--- config.mk ---
export PLATFORM = ihp-sg13g2
export DESIGN_NAME = uart_receiver
export DESIGN_NICKNAME = d
export VERILOG_FILES = /design/src/rtl/uart_receiver.sv
export SDC_FILE = /design/constraint.sdc
export NUM_CORES = 1
export LEC_CHECK = 0
export ABC_AREA = 1
export BUFFER_PORTS_ARGS = -buffer_cell sg13g2_buf_4
export CAP_MARGIN = 0
export CELL_PAD_IN_SITES_DETAIL_PLACEMENT = 0
export CELL_PAD_IN_SITES_GLOBAL_PLACEMENT = 1
export CORE_MARGIN = 20
export CORE_UTILIZATION = 35
export DETAILED_ROUTE_END_ITERATION = 6
export GPL_TIMING_DRIVEN = 0
export PLACE_DENSITY = 0.74
export SLEW_MARGIN = 25
export SYNTH_ARGS = -nofsm -noshare
export SYNTH_HDL_FRONTEND = slang
export SYNTH_SLANG_ARGS = --single-unit
--- constraint.sdc ---
create_clock -name clk -period 1.2 [get_ports clk]
set_input_delay 0.06 -clock clk [delete_from_list [all_inputs] [get_ports clk]]
set_output_delay 0.06 -clock clk [all_outputs]
set_load 0.02 [all_outputs]
--- src/rtl/uart_receiver.sv ---
// uart_receiver: 16x-oversampled UART receiver, 1 start bit, DATA_WIDTH data
// bits LSB-first, 1 stop bit, no parity.
// Ports:
//   clk        system clock
//   rstN       asynchronous active-low reset
//   baudTick   one-clk strobe at 16x the baud rate
//   rx         serial line, idle high, asynchronous to clk
//   dataOut    last correctly received word
//   RxDone     one-clk pulse, new word valid on dataOut
//   frameError one-clk pulse, stop bit sampled low
//   RxBusy     high while the receiver is not idle
module uart_receiver #(
   parameter int unsigned DATA_WIDTH = 8
) (
   input  logic                  clk,
   input  logic                  rstN,
   input  logic                  baudTick,
   input  logic                  rx,
   output logic [DATA_WIDTH-1:0] dataOut,
   output logic                  RxDone,
   output logic                  frameError,
   output logic                  RxBusy
);

   localparam int unsigned TICK_W = 4;
   // a 1-bit word still needs a 1-bit counter
   localparam int unsigned BIT_W  = (DATA_WIDTH > 1) ? $clog2(DATA_WIDTH) : 1;

   localparam logic [1:0] IDLE  = 2'd0;
   localparam logic [1:0] START = 2'd1;
   localparam logic [1:0] DATA  = 2'd2;
   localparam logic [1:0] STOP  = 2'd3;

   logic                  rxMeta;
   logic                  rxS;
   logic                  rxPrev;

   logic [1:0]            state,     stateNext;
   logic [TICK_W-1:0]     tickCnt,   tickNext;
   logic [BIT_W-1:0]      bitCnt,    bitNext;
   logic [DATA_WIDTH-1:0] shiftReg,  shiftNext;
   logic [DATA_WIDTH-1:0] dataNext;
   logic                  doneNext;
   logic                  errNext;

   // two-flop synchronizer plus one delayed copy for edge detection
   always_ff @(posedge clk or negedge rstN) begin
      if (!rstN) begin
         rxMeta <= 1'b1;
         rxS    <= 1'b1;
         rxPrev <= 1'b1;
      end else begin
         rxMeta <= rx;
         rxS    <= rxMeta;
         rxPrev <= rxS;
      end
   end

   // state and datapath registers
   always_ff @(posedge clk or negedge rstN) begin
      if (!rstN) begin
         state      <= IDLE;
         tickCnt    <= '0;
         bitCnt     <= '0;
         shiftReg   <= '0;
         dataOut    <= '0;
         RxDone     <= 1'b0;
         frameError <= 1'b0;
      end else begin
         state      <= stateNext;
         tickCnt    <= tickNext;
         bitCnt     <= bitNext;
         shiftReg   <= shiftNext;
         dataOut    <= dataNext;
         RxDone     <= doneNext;
         frameError <= errNext;
      end
   end

   // next-state and datapath logic
   always_comb begin
      stateNext = state;
      tickNext  = tickCnt;
      bitNext   = bitCnt;
      shiftNext = shiftReg;
      dataNext  = dataOut;
      doneNext  = 1'b0;
      errNext   = 1'b0;

      case (state)
         IDLE: begin
            // edge required: a line held low never retriggers
            if (rxPrev && !rxS) begin
               stateNext = START;
               tickNext  = '0;
            end
         end

         START: begin
            if (baudTick) begin
               if (tickCnt == TICK_W'(7)) begin
                  // mid start bit: still low means a real frame
                  if (!rxS) begin
                     stateNext = DATA;
                     tickNext  = '0;
                     bitNext   = '0;
                  end else begin
                     stateNext = IDLE;
                  end
               end else begin
                  tickNext = tickCnt + TICK_W'(1);
               end
            end
         end

         DATA: begin
            if (baudTick) begin
               // wraps 15 -> 0, so each sample is 16 ticks after the last
               tickNext = tickCnt + TICK_W'(1);
               if (tickCnt == TICK_W'(15)) begin
                  shiftNext                 = shiftReg >> 1;
                  shiftNext[DATA_WIDTH-1]   = rxS;
                  if (bitCnt == BIT_W'(DATA_WIDTH - 1)) begin
                     stateNext = STOP;
                  end else begin
                     bitNext = bitCnt + BIT_W'(1);
                  end
               end
            end
         end

         STOP: begin
            if (baudTick) begin
               tickNext = tickCnt + TICK_W'(1);
               if (tickCnt == TICK_W'(15)) begin
                  stateNext = IDLE;
                  if (rxS) begin
                     dataNext = shiftReg;
                     doneNext = 1'b1;
                  end else begin
                     errNext  = 1'b1;
                  end
               end
            end
         end

         default: stateNext = IDLE;
      endcase
   end

   assign RxBusy = (state != IDLE);

endmodule

==> metrics.yaml <==
wl_metal2_mm: 2.25
core_area_sq_um: 6710
grt_first_pass_wirelength_mm: 6.42
path_max_fanout: 8
tightest_slew_ns: 0.223
synth_warnings: 1
synth_most_common_cell: "nand2_1"
switching_power_uw: 568
initial_core_util_pct: 37.7
cts_max_level: 3
drive_gt1_share_pct: 23.5
status: "completed"
power_frac_clock_pct: 20.3
io_buffer_count: 14
cts_max_path_buffers: 2
area_growth_pct: 18.4
fmaxAchievable_mhz: 934
stdcell_area_sq_um: 2990
place_congestion: 0.466
synth_common_cells: "47 x nand2_1, 30 x dfrbpq_1, 22 x o21ai_1"
powerDensity_nw_per_um2: 837
r2r_start: "tickCnt[1]"
grt_pass1_vias: 1102
synthesis.area_sq_um: 2530
period_minus_slack_ns: 1.07
dieHeight_microns: 125
seqPwrFrac_pct: 61.7
metal3_usage_pct: 5.72
crit_arrival_ns: 1.15
crit_start: "tickCnt[1]"
ff2ff_path_depth: 7
p_int_mw: 1.94
via_count: 1063
max_cap_violations: 0
viasPerCell: 5.32
path_clk_slew_ns: 0.04
multi_input_area_sq_um: 867
cts_root_buf: "buf_4"
crit_type: "register to register"
p_comb_share_pct: 18.0
synthFlopType: "dfrbpq_1"
dieArea_sq_um: 15600
diodes: 0
die_x_microns: 125
route.metal3.wl_mm: 1.52
setup-violations-final: 0
rsz0062_at_grt: "no"
drv_slew: 0
row_count: 21
drt_iter0_drc: 69
io_pins: 15
antenna_found_initial: 0
setup.worst_path.end_class: "register"
synth.area.top_cells: "dfrbpq_1 58%, nand2_1 13%, o21ai_1 7.9%"
metal4_length_microns: 55
rrSetupSlack_ns: 0.13
worstReg2RegEnd: "shiftReg[5]"
avgSynthCellArea_sq_um: 15.7
finClkSkew_ns: 0.00423
yosysUniqueCellTypes: 19
num-fill-cells: 435
grt_usage_pct: 3.81
drc_errors: 0
dr.pass1.iters: 3
clock_latency_ns: 0.22
power.leakage_nw: 241
overflow: 0
synth_seq_area_share_pct: 58.1
antenna_left: 0
cts_buffers: 9
metal4_usage_pct: 0
synth_top_area_share_pct: 58.1
avgRoutedWirePerCell_microns: 19.1
grt_max_degree: 9
tritoncts: "done"
routed_wl_mm: 3.82
syn_nets: 165
top_usage_layer: "Metal2"
cts_sinks: 30
hpwl_mm: 2.91
register_area_sq_um: 1470
taps: 0
startpoint_type: "register"
fin_setup_tns_ns: 0
synth-seq-cells: 30
required_ns: 1.28
switching_share_pct: 22.7
synth_top_cell_by_area: "dfrbpq_1"
relSlewSlack_pct: 91.1
period_share_pct: 89.2
post_dp_cell_area_sq_um: 2780
gr-usage-metal2_pct: 10.1
drv_fanout: 0
num-nets-final: 204
hold_violations: 0
postSynthCellCount: 161
hp-class: "primary input to async pin"
ir_worst_vdd_mv: 3.99
-- layout by cell type, fill, tap and decap left out --
cell type,instances
nand4_1,1
buf_1,11
dfrbpq_2,2
nor2b_2,1
nor3_2,1
nor2_1,7
nor2_2,5
dfrbpq_1,28
inv_1,21
dlygate4sd3_1,1
nand2_2,4
nand2b_1,2
or2_1,1
buf_4,26
nor4_1,1
inv_2,4
nor3_1,1
buf_2,4
o21ai_1,22
a21oi_1,1
nand2_1,47
nand3_1,9
-- how the worst max path moves through the flow --
stage             endpoint  slack, ns
2_1_floorplan   tickCnt[3]       0.29
3_3_place_gp    tickCnt[3]       0.23
3_5_place_dp   shiftReg[5]       0.06
4_1_cts        shiftReg[5]       0.04
5_1_grt        shiftReg[5]      0.007
6_report       shiftReg[5]       0.13
-- metal layers --
metal | share of wire, % | vias up
Metal5 | 0 | -
Metal4 | 1.4 | 0
Metal3 | 40 | 9
Metal2 | 59 | 449
Metal1 | - | 605
-- power groups by stage --
stage / sequential [mW] / clock [mW] / combinational [mW]
3_3_place_gp: 1.55 / 0 / 0.427
3_5_place_dp: 1.55 / 0 / 0.442
4_1_cts: 1.54 / 0.527 / 0.444
6_report: 1.54 / 0.509 / 0.451
5_1_grt: 1.56 / 0.568 / 0.513
2_1_floorplan: 1.54 / 0 / 0.333
-- layout make-up --
cell class / count / share of cell area (%)
timing repair buffer: 28 / 10.6
multi-input combinational: 103 / 29.0
inverter: 23 / 4.42
clock inverter: 2 / 0.364
clock buffer: 9 / 4.36
sequential: 30 / 49.2
buffer: 5 / 2.06
-- sequential cells by signal, summed over array words and instances (netlist names) --
signal / count
rxPrev: 1
dataOut: 8
shiftReg: 8
frameError: 1
bitCnt: 3
state: 2
RxDone: 1
rxMeta: 1
rxS: 1
tickCnt: 4
-- logic make-up (layout without fill, tap and decap cells) --
logic type      Yosys count  count (layout)  share of synthesized area, %
buf+inv                  28              67                          7.60
compound gates           23              23                          8.25
flops                    30              30                          58.1
simple gates             80              80                          26.0
-- critical path: stages, from the launching register on --
cell,delay (ns)
dfrbpq_1,0.21
nand2_2,0.08
nor3_2,0.13
nand3_1,0.09
buf_2,0.11
buf_4,0.08
buf_2,0.11
o21ai_1,0.12
-- metrics by stage --
stage	hold WS, ns	cells	util [%]	power (mW)	setup WS (ns)
3_5_place_dp	0.182	181	41.4	2.00	0.0591
2_1_floorplan	0.111	161	-	1.87	0.292
4_1_cts	0.0175	193	43.8	2.51	0.0403
6_report	0.0242	200	44.6	2.50	0.130
3_3_place_gp	0.182	175	40.7	1.98	0.225
5_1_grt	0.00296	200	44.6	2.64	0.00731
-- timing repair --
| action | 4_1_cts | 5_1_grt |
|---|---|---|
| hold endpoints to repair | 1 | 0 |
| endpoints found under the setup margin | 0 | 12 |
| resized for setup | 0 | 5 |
| setup buffers | 0 | 7 |
| hold buffers | 1 | 0 |
Power figures use the tool's default switching activity.
